===== src/rtl/writeback_stage.sv =====
// ---------------------------------------------------------------------------
// writeback_stage
//
// Final pipeline stage. It registers the MEM-stage instruction and produces
// the register-file write port: enable, address and data. The data mux picks
// the ALU result, the load result or the link address (PC+8). Load results
// are extracted little-endian and sign- or zero-extended according to the
// load type.
//
// Parameters
//   DATA_W  datapath width in bits (multiple of 16, minimum 32)
//   REG_AW  register-file address width
//
// Ports
//   clk, rst_n              clock, asynchronous active-low reset
//   StallW                  hold every stage register
//   FlushW                  clear ValidW/RegWriteW of the incoming instruction
//   ValidM, RegWriteM       instruction is real / writes the register file
//   ResultSrcM[1:0]         00 ALU, 01 memory, 10 link, 11 ALU
//   LoadTypeM[2:0]          000 LW, 001 LH, 010 LHU, 011 LB, 100 LBU, else LW
//   ByteOffM[1:0]           low address bits of the load
//   ALUOutM, ReadDataM,
//   PCPlus8M                candidate result values
//   WriteRegM               destination register
//   ValidW, RegWriteW,
//   WriteRegW, ResultW      register-file write port (WriteRegW also feeds
//                           the hazard unit)
//
// Optional feature (macro WB_HOLD_BYPASS_EN)
//   HoldValidW, HoldRegW,
//   HoldResultW             previous cycle's write-port values, kept for
//                           decode-stage forwarding
// ---------------------------------------------------------------------------
module writeback_stage #(
   parameter int DATA_W = 32,
   parameter int REG_AW = 5
) (
   input  logic              clk,
   input  logic              rst_n,
   input  logic              StallW,
   input  logic              FlushW,
   input  logic              ValidM,
   input  logic              RegWriteM,
   input  logic [1:0]        ResultSrcM,
   input  logic [2:0]        LoadTypeM,
   input  logic [1:0]        ByteOffM,
   input  logic [DATA_W-1:0] ALUOutM,
   input  logic [DATA_W-1:0] ReadDataM,
   input  logic [DATA_W-1:0] PCPlus8M,
   input  logic [REG_AW-1:0] WriteRegM,
   output logic              ValidW,
   output logic              RegWriteW,
   output logic [REG_AW-1:0] WriteRegW,
   output logic [DATA_W-1:0] ResultW
`ifdef WB_HOLD_BYPASS_EN
   ,
   output logic              HoldValidW,
   output logic [REG_AW-1:0] HoldRegW,
   output logic [DATA_W-1:0] HoldResultW
`endif
);

   localparam logic [1:0] SRC_MEM  = 2'b01;
   localparam logic [1:0] SRC_LINK = 2'b10;

   localparam logic [2:0] LT_LH  = 3'b001;
   localparam logic [2:0] LT_LHU = 3'b010;
   localparam logic [2:0] LT_LB  = 3'b011;
   localparam logic [2:0] LT_LBU = 3'b100;

   logic              valid_r;
   logic              regwrite_r;
   logic [1:0]        resultsrc_r;
   logic [2:0]        loadtype_r;
   logic [1:0]        byteoff_r;
   logic [DATA_W-1:0] aluout_r;
   logic [DATA_W-1:0] readdata_r;
   logic [DATA_W-1:0] pcplus8_r;
   logic [REG_AW-1:0] writereg_r;

   logic [15:0]       half_sel;
   logic [7:0]        byte_sel;
   logic [DATA_W-1:0] load_data;

   // NOTE: sequential state uses non-blocking assignments so every register
   // samples the pre-edge values of the others, independent of statement order.
   always_ff @(posedge clk or negedge rst_n) begin
      if (!rst_n) begin
         valid_r     <= 1'b0;
         regwrite_r  <= 1'b0;
         resultsrc_r <= '0;
         loadtype_r  <= '0;
         byteoff_r   <= '0;
         aluout_r    <= '0;
         readdata_r  <= '0;
         pcplus8_r   <= '0;
         writereg_r  <= '0;
      end else begin
         // Flush only kills the enables; it wins over stall.
         if (FlushW) begin
            valid_r    <= 1'b0;
            regwrite_r <= 1'b0;
         end else if (!StallW) begin
            valid_r    <= ValidM;
            regwrite_r <= RegWriteM;
         end
         // Data fields follow the stall alone, so ResultW/WriteRegW keep the
         // last captured values while the enables are low.
         if (!StallW) begin
            resultsrc_r <= ResultSrcM;
            loadtype_r  <= LoadTypeM;
            byteoff_r   <= ByteOffM;
            aluout_r    <= ALUOutM;
            readdata_r  <= ReadDataM;
            pcplus8_r   <= PCPlus8M;
            writereg_r  <= WriteRegM;
         end
      end
   end

   // NOTE: every variable gets a default at the top of the always_comb so no
   // path through the case statements can leave it unassigned (no latches).
   always_comb begin
      half_sel  = readdata_r[{byteoff_r[1], 4'b0000} +: 16];
      byte_sel  = readdata_r[{byteoff_r, 3'b000} +: 8];
      load_data = readdata_r;
      unique case (loadtype_r)
         LT_LH:   load_data = {{(DATA_W-16){half_sel[15]}}, half_sel};
         LT_LHU:  load_data = {{(DATA_W-16){1'b0}}, half_sel};
         LT_LB:   load_data = {{(DATA_W-8){byte_sel[7]}}, byte_sel};
         LT_LBU:  load_data = {{(DATA_W-8){1'b0}}, byte_sel};
         default: load_data = readdata_r;
      endcase
   end

   always_comb begin
      ResultW = aluout_r;
      unique case (resultsrc_r)
         SRC_MEM:  ResultW = load_data;
         SRC_LINK: ResultW = pcplus8_r;
         default:  ResultW = aluout_r;
      endcase
   end

   assign ValidW    = valid_r;
   assign WriteRegW = writereg_r;
   // Register 0 is hard-wired zero, so a write to it is never issued.
   assign RegWriteW = regwrite_r & valid_r & (writereg_r != '0);

`ifdef WB_HOLD_BYPASS_EN
   // One-deep history of the write port, so decode can still forward a value
   // whose register-file write happened on the previous edge.
   always_ff @(posedge clk or negedge rst_n) begin
      if (!rst_n) begin
         HoldValidW  <= 1'b0;
         HoldRegW    <= '0;
         HoldResultW <= '0;
      end else if (!StallW) begin
         HoldValidW  <= RegWriteW;
         HoldRegW    <= WriteRegW;
         HoldResultW <= ResultW;
      end
   end
`endif

endmodule


===== config.mk =====
export PLATFORM = asap7
export DESIGN_NAME = writeback_stage
export DESIGN_NICKNAME = d
export VERILOG_FILES = /design/src/rtl/writeback_stage.sv
export SDC_FILE = /design/constraint.sdc
export NUM_CORES = 1
export LEC_CHECK = 0
export ABC_AREA = 1
export BUFFER_PORTS_ARGS = -buffer_cell BUFx3_ASAP7_75t_R
export CELL_PAD_IN_SITES_DETAIL_PLACEMENT = 1
export CELL_PAD_IN_SITES_GLOBAL_PLACEMENT = 2
export CORE_ASPECT_RATIO = 1.5
export CORE_UTILIZATION = 37
export CORNER = TC
export CTS_CLUSTER_SIZE = 12
export DETAILED_ROUTE_END_ITERATION = 16
export GPL_TIMING_DRIVEN = 0
export PLACE_DENSITY_LB_ADDON = 0.2
export SLEW_MARGIN = 20
export SYNTH_ARGS = -nofsm -noshare
export SYNTH_HDL_FRONTEND = slang
export SYNTH_SLANG_ARGS = --single-unit
export TNS_END_PERCENT = 20

===== constraint.sdc =====
# times in ps, capacitances in fF
create_clock -name clk -period 329 [get_ports clk]
set_clock_uncertainty 20 [all_clocks]
set_input_delay 32.9 -clock clk [delete_from_list [all_inputs] [get_ports clk]]
set_output_delay 32.9 -clock clk [all_outputs]
set_load 10 [all_outputs]

# Word-level counts from Yosys, hierarchy flattened
# Index checks and enable logic that the tools add are counted.
# word_totals
in_bits,114
register_bits,110
out_inout_bits,39
word_cells,27
# classes
n_eq_ne,7
reduce_logical,1
n_bitwise,2
shift,2
muxes,6
# ops
op,count
$pmux 32 s4,1
$pmux 32 s2,1
$shiftx 32x6->16,1
$shiftx 32x6->8,1
$eq 3x2->1 const B,2
$reduce_bool 5->1,1
$mux 1,4
$eq 3x1->1 const B,1
$eq 3x3->1 const B,1
$and 1x1->1,2
$eq 2x1->1 const B,1
$eq 2x2->1 const B,1
$ne 2x1->1 const B,1

# Logic depth before layout (Yosys ltp)
# Gate-level depths: netlist (run 1).
# depth
depth_word,3
ltp_mapped,9
mapped_depth_nobuf,8

# Worst setup path after synthesis (run 1)
# No wires, ideal clock.
# synth_path
path_kind,reg-to-output
from,reg loadtype_r[2]
to,out ResultW[16]
stages_incl_launch_ff,9
t_required_ps,276.1
arrival_ps,299.1
path_buffers,1
path_slack_ps,-23.0
path_cell_list,DFFASRHQNx1 -> INVx1 -> NOR2x1 -> NAND2x2 -> NAND2x2 -> BUFx6f -> NOR3x1 -> OAI21x1 -> NAND2x1
# synth_via
elab_chain_cells,3
elab_cells_between_ends,6
cone_classes,eq/ne (4); mux (2)
# synth_lines
item,line_no,text
start: declaration,74,logic [2:0] loadtype_r;
start signal: assignment,111,loadtype_r <= LoadTypeM;
$eq 3x3->1 (tied with other cells),127,unique case (loadtype_r)
$pmux 32 s4 (*),127,
$pmux 32 s2 (*),138,unique case (resultsrc_r)
end: declaration,54,output logic [DATA_W-1:0] ResultW
# Mark *: on every way between the ends. The rest lies on a longest branch, timed or not.

# Worst setup path in the final report (run 1)
# layout_path
from,reg loadtype_r[0]
to,out ResultW[3]
# Same word-level chain as after synthesis.

==> results of run 1 <==
==> layout by cell type (no fill, tap or decap), types with 2 or more instances in the layout <==
| cell | synthesis | layout |
|---|---|---|
| AO21x1 | 108 | 108 |
| DFFASRHQNx1 | 110 | 110 |
| NAND2x2 | 14 | 36 |
| NOR2x1 | 119 | 116 |
| NOR2x2 | 3 | 6 |
| INVx3 | 1 | 2 |
| BUFx4f | 1 | 6 |
| OA21x2 | 4 | 4 |
| BUFx12f | 2 | 2 |
| NOR3x1 | 32 | 31 |
| BUFx2 | 41 | 411 |
| AOI21x1 | 15 | 15 |
| NAND2x1 | 69 | 48 |
| BUFx4 | 1 | 11 |
| OAI21x1 | 82 | 82 |
| TIEHIx1 | 1 | 110 |
| AOI22x1 | 32 | 32 |
| INVx5 | 0 | 2 |
| AND2x2 | 2 | 2 |
| BUFx8 | 0 | 2 |
| BUFx6f | 5 | 45 |
| INVx1 | 107 | 106 |
| BUFx3 | 2 | 138 |
==> final cells by class <==
type                       instances  area (um2)  area share
buffer                            53        5.58      0.0346
clock buffer                      12        1.47     0.00912
clock inverter                     4       0.598     0.00370
inverter                         110        5.13      0.0318
multi-input combinational        485        52.3       0.324
sequential                       110        41.7       0.258
tap                              150        4.37      0.0271
tie                              110        4.81      0.0298
timing repair buffer             555        45.5       0.282
==> per-stage QoR <==
step	setup slack, ps	cells
CTS	-78.9	1450
floorplan	-2.83	867
detailed placement	-44.2	1171
global placement	-42.5	1169
global route	-92.6	1589
finish	-73.8	1589
==> sequential cells by signal, indices dropped and copies added, names as in the netlist <==
name / cells
aluout_r: 32
pcplus8_r: 32
readdata_r: 32
WriteRegW: 5
loadtype_r: 3
byteoff_r: 2
resultsrc_r: 2
ValidW: 1
regwrite_r: 1
==> path summary, 6_finish.rpt <==
path / from / endpoint / slack (ps) / depth (start not counted)
max in group asynchronous: rst_n / readdata_r[11] / 190 / 6
worst min-delay path: ReadDataM[2] / readdata_r[2] / 4 / 5
worst max register to register: byteoff_r[1] / byteoff_r[1] / 87 / 6
worst min register to register: aluout_r[28] / aluout_r[28] / 72 / 3
min in group asynchronous: rst_n / WriteRegW[4] / 20 / 6
worst max-delay path: loadtype_r[0] / ResultW[3] / -74 / 9
==> power by group <==
group	switching, mW	leakage (nW)	internal (mW)	total, mW
sequential	0.0398	19.1	0.347	0.387
clock	0.143	2.40	0.0911	0.234
combinational	0.352	97.4	0.278	0.629
==> synthesized netlist by cell type, types with 2 or more instances <==
cell | instances | area (um2)
NOR2x2 | 3 | 0.437
BUFx2 | 41 | 2.99
OA21x2 | 4 | 0.408
NOR3x1 | 32 | 5.13
INVx1 | 107 | 4.68
NAND2x1 | 69 | 6.04
AOI21x1 | 15 | 1.75
BUFx12f | 2 | 0.525
OAI21x1 | 82 | 9.56
DFFASRHQNx1 | 110 | 41.7
AOI22x1 | 32 | 4.67
AO21x1 | 108 | 9.45
AND2x2 | 2 | 0.175
NOR2x1 | 119 | 10.4
BUFx3 | 2 | 0.175
NAND2x2 | 14 | 2.04
BUFx6f | 5 | 0.729
==> metal layers <==
layer,part of all wire,global-route usage,vias up
M3,0.57,0.260,504
M5,0.026,0.0285,0
M6,0,0,0
M4,0.064,0.0270,95
M2,0.34,0.224,5336
M7,0,0,-
M1,-,-,3667
==> what timing repair did <==
action / CTS / global route
cloned: 4 / 0
endpoints found under the setup margin: 32 / 32
pin swaps: 34 / 21
setup buffers: 15 / 0
resized for setup: 103 / 6
hold endpoints to repair: 182 / 71
hold buffers: 244 / 139
==> cell families (layout without fill, tap and decap cells) <==
kind of cell / after synthesis / count (layout) / share of synthesized area
DFF: 110 / 110 / 0.408
buffers and inverters: 163 / 734 / 0.0963
other: 1 / 110 / 0.000428
and+or+nand+nor: 242 / 243 / 0.241
AOI/OAI and AO/OA: 242 / 242 / 0.254
==> critical path, stage by stage, from the launching register on <==
cell         delay [ps]
DFFASRHQNx1          62
BUFx4f               28
NAND2x1              21
OAI22x1              24
BUFx3                28
BUFx6f               26
NOR3x1               20
OAI21x1              26
NAND2x2              12
BUFx6f               24
==> metrics.txt, run 1 <==
post-detailed-placement cell area=127 um2; total number of clock tree sinks=110; number of distinct standard cells referenced by the synthesized netlist=28; Synth async-reset ratio=1.00; horizontal extent of the die=15.6 um; number of violations of the max-capacitance limit=0; share of the clock period used by the worst path=1.22; number of vias per cell after detailed routing=6.04; I/O pins=153; synthesized area per cell=0.135 um2; Max Buffers Root-to-Sink=2; critical-path maximum fanout=10; CORE AREA=273 um2; total leakage power=119 nW; antenna viol nets, final=0; buffer type at the clock tree root=BUFx4; worst hold-check path type=in -> reg; type of element capturing the critical path=primary output; area of the mapped netlist=102 um2; Yosys warnings=1; worst slew pin tran=163 ps; register bit total from synthesis=110; Starting Density=0.374; via count of the first global-routing pass=8959; total routing usage reported by global routing=0.112; Peak VDD IR=0.00237 V; count of input and output buffers=152; result of the run=finished, violations left; synth-to-layout area growth=58.1%; maximum number of pins on one net before global-route repair=44; Reg clk slew, reported paths=34 ps; Clock Latency Late Sink=72 ps; FILL cells=2194; vias after detailed routing=9602; classification of the worst setup path=reg -> out; Final Worst Setup Slack=-73.8 ps; Die Outline Area=348 um2; register area share after synthesis=0.408; M4 wire length=224 um; # diodes=0; Nets=1548; max-slew headroom at the worst pin=0.491; power after layout=1.25 mW; Crit path required time=276 ps; PD cells=7740 nW/um2; summed area of non-filler cells in the final layout=161 um2; DR pass1 iterations=3; routed length on M2=1.19 mm; number of max-slew violations in the final report=0; Highest Clock Rate=2480 MHz; data arrival time of the critical path=350 ps; setup repair after global routing missed its margin=true; hpwl dp=2.17 mm; global-route wire length before repair=4.84 mm; Final Wtd Congestion=0.567; endpoints failing hold=0; number of endpoints failing setup at the final stage=32; detailed-route wire length per cell=2.19 um; total length of routed M3 wires=1.98 mm; primary flip-flop cell chosen by synthesis mapping=DFFASRHQNx1; fraction of layout instances using a drive strength above 1=0.470; TritonCTS Buffers=9; total gr overflow=0; worst-case hold slack=4.50 ps; CTS tree=built; detailed router's first-iteration violation count=166; final worst path period need=403 ps; number of placement rows=75; residual DRC count=0; kind of start point of the critical path=flip-flop; violations in the final reports=negative setup slack; vertical die dimension=22.4 um; gate count after technology mapping=758; count of H-tree levels built during CTS=3; setup tns final=-2250 ps; utilization after layout=0.591; drt total wl=3.48 mm
No activity file was read; power rests on OpenSTA's default activity.
==> inputs of run 2 (changes only) <==
==> constraint.sdc (replaced) <==
# times in ps, capacitances in fF
create_clock -name clk -period 450 [get_ports clk]
set_clock_uncertainty 20 [all_clocks]
set_input_delay 45 -clock clk [delete_from_list [all_inputs] [get_ports clk]]
set_output_delay 45 -clock clk [all_outputs]
set_load 10 [all_outputs]
==> metrics.txt, run 2 (synthesized netlist as in run 1, its figures left out) <==
slowest cell on the critical path=DFFASRHQNx1; post-layout instance count excluding filler cells=1530; total length of routed M3 wires=1.72 mm; summed area of non-filler cells in the final layout=153 um2; buffer type at the clock tree root=BUFx4; Nets=1489; footprint of the flip-flops and latches=41.7 um2; classification of the worst setup path=reg -> out; kind of start point of the critical path=flip-flop; number of placement rows=75; max-slew headroom at the worst pin=0.426; via count of the first global-routing pass=8686; Cells after DPL=1171; drt total wl=3.11 mm; # diodes=0; Final Worst Setup Slack=14.2 ps; CTS tree=built; M4 wire length=172 um; setup tns final=0 ps; Reg clk slew, reported paths=34 ps; worst slew pin tran=184 ps; count of input and output buffers=152; Crit path required time=385 ps; routed length on M2=1.09 mm; endpoints failing hold=0; Final Wtd Congestion=0.546; number of violations of the max-capacitance limit=0; setup repair after global routing missed its margin=true; number of endpoints failing setup at the final stage=0; most common cell after layout, fill and taps aside=BUFx2; Die Outline Area=348 um2; global-route wire length before repair=4.63 mm; count of H-tree levels built during CTS=3; final worst path period need=436 ps; maximum number of pins on one net before global-route repair=38; result of the run=finished clean; synth-to-layout area growth=49.8%; top flop regs=aluout_r: 32 flops, pcplus8_r: 32 flops, readdata_r: 32 flops; commonest non-fill, non-tap cells in the layout=BUFx2, BUFx3, NOR2x1; number of max-slew violations in the final report=0; total number of clock tree sinks=110; worst-case hold slack=9.82 ps; I/O pins=153; hpwl dp=2.10 mm; critical-path maximum fanout=10; antenna viol nets, final=0; Highest Clock Rate=2290 MHz; DR pass1 iterations=3; total gr overflow=0; data arrival time of the critical path=371 ps; worst hold-check path type=in -> reg; horizontal extent of the die=15.6 um; fraction of layout instances using a drive strength above 1=0.430; total leakage power=108 nW; Max Buffers Root-to-Sink=2; CORE AREA=273 um2; post-detailed-placement cell area=125 um2; critical path, cell by cell=BUFx4f -> NAND2x1 -> OAI22x1 -> BUFx3 -> NOR3x1 -> OAI21x1 -> NAND2x1 -> BUFx3; TritonCTS Buffers=9; Clock Latency Late Sink=71 ps; utilization after layout=0.560; Peak VDD IR=0.00176 V; vertical die dimension=22.4 um; detailed router's first-iteration violation count=155; number of vias per cell after detailed routing=5.88; area of combinational cells with multiple inputs=50.7 um2; residual DRC count=0; total routing usage reported by global routing=0.107; type of element capturing the critical path=primary output; Starting Density=0.374; power after layout=0.854 mW; delay of the slowest critical-path stage=63 ps; worst setup slack after placement=59.3 ps; vias after detailed routing=8991; PD cells=5580 nW/um2; detailed-route wire length per cell=2.03 um; FILL cells=2149; share of the clock period used by the worst path=0.968
run 2: cell count changes in the layout (fill, tap and decap cells not counted), sizes merged:
| cell | change |
|---|---|
| INV | -2 |
| CKINVDC | +1 |
| NAND2 | -1 |
| BUF | -57 |
run 2: final timing paths:
path	to	start	cells past startpoint	slack [ps]
worst max-delay path	ResultW[7]	loadtype_r[0]	8	14
worst min-delay path	regwrite_r	StallW	4	10
worst max register to register	byteoff_r[1]	byteoff_r[1]	6	183
worst min register to register	aluout_r[3]	aluout_r[3]	3	72
max in group asynchronous	aluout_r[15]	rst_n	5	306
min in group asynchronous	aluout_r[9]	rst_n	5	20
run 2: area by class of cell:
class / count / area share
Multi-Input combinational cell: 484 / 0.331
Sequential cell: 110 / 0.272
Timing Repair Buffer: 497 / 0.257
Inverter: 110 / 0.0332
Buffer: 53 / 0.0319
Tie cell: 110 / 0.0314
Tap cell: 150 / 0.0286
Clock buffer: 13 / 0.00924
Clock inverter: 3 / 0.00467
run 2: power by group:
part           switching [mW]  total [mW]  internal [mW]  leakage, nW
registers              0.0277       0.281          0.254         19.1
clock network          0.0997       0.159         0.0597         2.05
logic                   0.241       0.413          0.172         86.5
total                   0.368       0.854          0.485          108
run 2: timing repair:
action,in CTS,in global routing
endpoints found under the setup margin,31,32
hold endpoints to repair,147,33
resized for setup,5,12
cloned,0,0
hold buffers,240,97
pin swaps,2,2
setup buffers,6,0
run 2: critical path, delay by kind of cell, from the launching register on:
kind,cells,cell delay [ps]
flops,1,63
simple gates,3,58
buf+inv,3,105
compound gates,2,63
run 2: layer usage:
layer  up-vias  share of wire  GRT usage
M7           -              0          0
M6           0              0          0
M5           0          0.038     0.0390
M4          98          0.055     0.0210
M3         395           0.55      0.244
M2        4949           0.35      0.212
M1        3549              -          -
==> inputs of run 3 (changes only) <==
--- a/config.mk
+++ b/config.mk
@@ -7,10 +7,8 @@
 export LEC_CHECK = 0
 export ABC_AREA = 1
 export BUFFER_PORTS_ARGS = -buffer_cell BUFx3_ASAP7_75t_R
-export CELL_PAD_IN_SITES_DETAIL_PLACEMENT = 1
-export CELL_PAD_IN_SITES_GLOBAL_PLACEMENT = 2
 export CORE_ASPECT_RATIO = 1.5
-export CORE_UTILIZATION = 37
+export CORE_UTILIZATION = 50
 export CORNER = TC
 export CTS_CLUSTER_SIZE = 12
 export DETAILED_ROUTE_END_ITERATION = 16
==> metrics.txt, run 3 (synthesized netlist as in run 1, its figures left out) <==
slowest cell on the critical path=DFFASRHQNx1; data arrival time of the critical path=368 ps; Final Worst Setup Slack=16.6 ps; antenna viol nets, final=0; worst setup slack after placement=64.8 ps; Final Wtd Congestion=0.549; number of violations of the max-capacitance limit=0; worst hold-check path type=in -> reg; setup repair after global routing missed its margin=false; total number of clock tree sinks=110; residual DRC count=0; post-detailed-placement cell area=125 um2; Die Outline Area=267 um2; # diodes=0; Crit path required time=385 ps; DR pass1 iterations=4; Critical Path End=ResultW[4]; endpoints failing hold=0; Peak VDD IR=0.00185 V; CORE AREA=201 um2; vias after detailed routing=8734; I/O pins=153; post-layout instance count excluding filler cells=1455; Starting Density=0.509; kind of start point of the critical path=flip-flop; vertical die dimension=19.5 um; classification of the worst setup path=reg -> out; top flop regs=aluout_r: 32 flops, pcplus8_r: 32 flops, readdata_r: 32 flops; hpwl dp=1.85 mm; worst slew pin tran=84.7 ps; via count of the first global-routing pass=8463; count of cells along the worst register-to-register path=5; worst setup path startpoint=byteoff_r[1]; PD cells=5520 nW/um2; Critical R2R Launch=byteoff_r[1]; count of input and output buffers=152; synth-to-layout area growth=44.9%; power after layout=0.817 mW; buffer type at the clock tree root=BUFx4; setup tns final=0 ps; total leakage power=104 nW; Nets=1437; total gr overflow=0; max-slew headroom at the worst pin=0.735; number of placement rows=64; global-route wire length before repair=4.11 mm; detailed-route wire length per cell=1.87 um; Reg2Reg Capture Point=byteoff_r[1]; TritonCTS Buffers=9; Max Buffers Root-to-Sink=2; Highest Clock Rate=2310 MHz; Reg clk slew, reported paths=31 ps; final worst path period need=433 ps; type of element capturing the critical path=primary output; Clock Latency Late Sink=68 ps; drt total wl=2.73 mm; horizontal extent of the die=13.7 um; share of the clock period used by the worst path=0.963; delay of the slowest critical-path stage=72 ps; fraction of layout instances using a drive strength above 1=0.407; critical path, cell by cell=BUFx12f -> BUFx2 -> BUFx3 -> AOI21x1 -> NOR2x1 -> OAI21x1 -> OAI21x1 -> NAND2x1 -> BUFx3; FILL cells=1004; number of max-slew violations in the final report=0; Cells after DPL=1150; number of endpoints failing setup at the final stage=0; number of vias per cell after detailed routing=6.00; count of H-tree levels built during CTS=3; summed area of non-filler cells in the final layout=148 um2; total routing usage reported by global routing=0.123; CTS tree=built; critical-path maximum fanout=10; maximum number of pins on one net before global-route repair=45; result of the run=finished clean; commonest non-fill, non-tap cells in the layout=BUFx2, BUFx3, NOR2x1; R2R Setup Slk=202 ps; detailed router's first-iteration violation count=172; most common cell after layout, fill and taps aside=BUFx2
run 3: cell types whose count changed in the layout (fill, tap and decap cells not counted), moves of 2 or more:
cell | previous run | this run
BUFx2 | 371 | 320
BUFx3 | 162 | 166
BUFx4f | 5 | 1
BUFx6f | 7 | 5
CKINVDCx5p33 | 2 | 0
run 3: timing repair:
action                     CTS  global route
setup buffers                4             0
setup endpoints to repair   31            32
cloned                       0             0
pin swaps                    2             1
hold buffers               233            53
resized for setup            0            10
hold endpoints to repair   153            54
run 3: how the worst min path moves through the flow:
stage / from / cells past startpoint / to / slack (ps)
5_1_grt: ALUOutM[20] / 4 / aluout_r[20] / 0.02
6_report: ALUOutM[7] / 4 / aluout_r[7] / 3
3_3_place_gp: ALUOutM[20] / 2 / aluout_r[20] / 47
2_1_floorplan: rst_n / 0 / ValidW / 4
3_5_place_dp: rst_n / 1 / aluout_r[7] / 24
4_1_cts: ALUOutM[15] / 4 / aluout_r[15] / 0.05
run 3: worst max-delay path, delay by kind of cell (launching register included):
| kind | cells | cell delay (ps) |
|---|---|---|
| buffers and inverters | 4 | 142 |
| flip-flops | 1 | 72 |
| AO/OA/AOI/OAI | 3 | 50 |
| AND/OR/NAND/NOR | 2 | 30 |
run 3: layer usage:
| layer | track usage | wire, um | vias up |
|---|---|---|---|
| M7 | 0 | 0 | - |
| M6 | 0 | 0 | 0 |
| M5 | 0.0454 | 125 | 0 |
| M4 | 0.0296 | 225 | 107 |
| M3 | 0.274 | 1530 | 531 |
| M2 | 0.246 | 849 | 4652 |
| M1 | - | - | 3444 |
run 3: per-stage QoR:
step | utilization | hold WS [ps]
floorplan | - | 3.84
global placement | 0.618 | 47.2
detailed placement | 0.624 | 23.5
CTS | 0.718 | 0.0506
global route | 0.738 | 0.0229
finish | 0.738 | 3.14
run 3: cell type report:
| type | count | area, um2 | share of cell area |
|---|---|---|---|
| clock inverter | 3 | 0.248 | 0.00167 |
| buffer | 53 | 4.88 | 0.0330 |
| timing repair buffer | 445 | 35.7 | 0.241 |
| tap | 128 | 3.73 | 0.0252 |
| inverter | 110 | 5.09 | 0.0344 |
| sequential | 110 | 41.7 | 0.282 |
| clock buffer | 12 | 1.24 | 0.00837 |
| tie | 110 | 4.81 | 0.0325 |
| multi-input combinational | 484 | 50.6 | 0.342 |
run 3: report_power, final:
part | switching [mW] | total (mW) | internal, mW
Clock | 0.0940 | 0.145 | 0.0514
Sequential | 0.0280 | 0.282 | 0.254
Combinational | 0.233 | 0.390 | 0.157
Total | 0.355 | 0.817 | 0.462
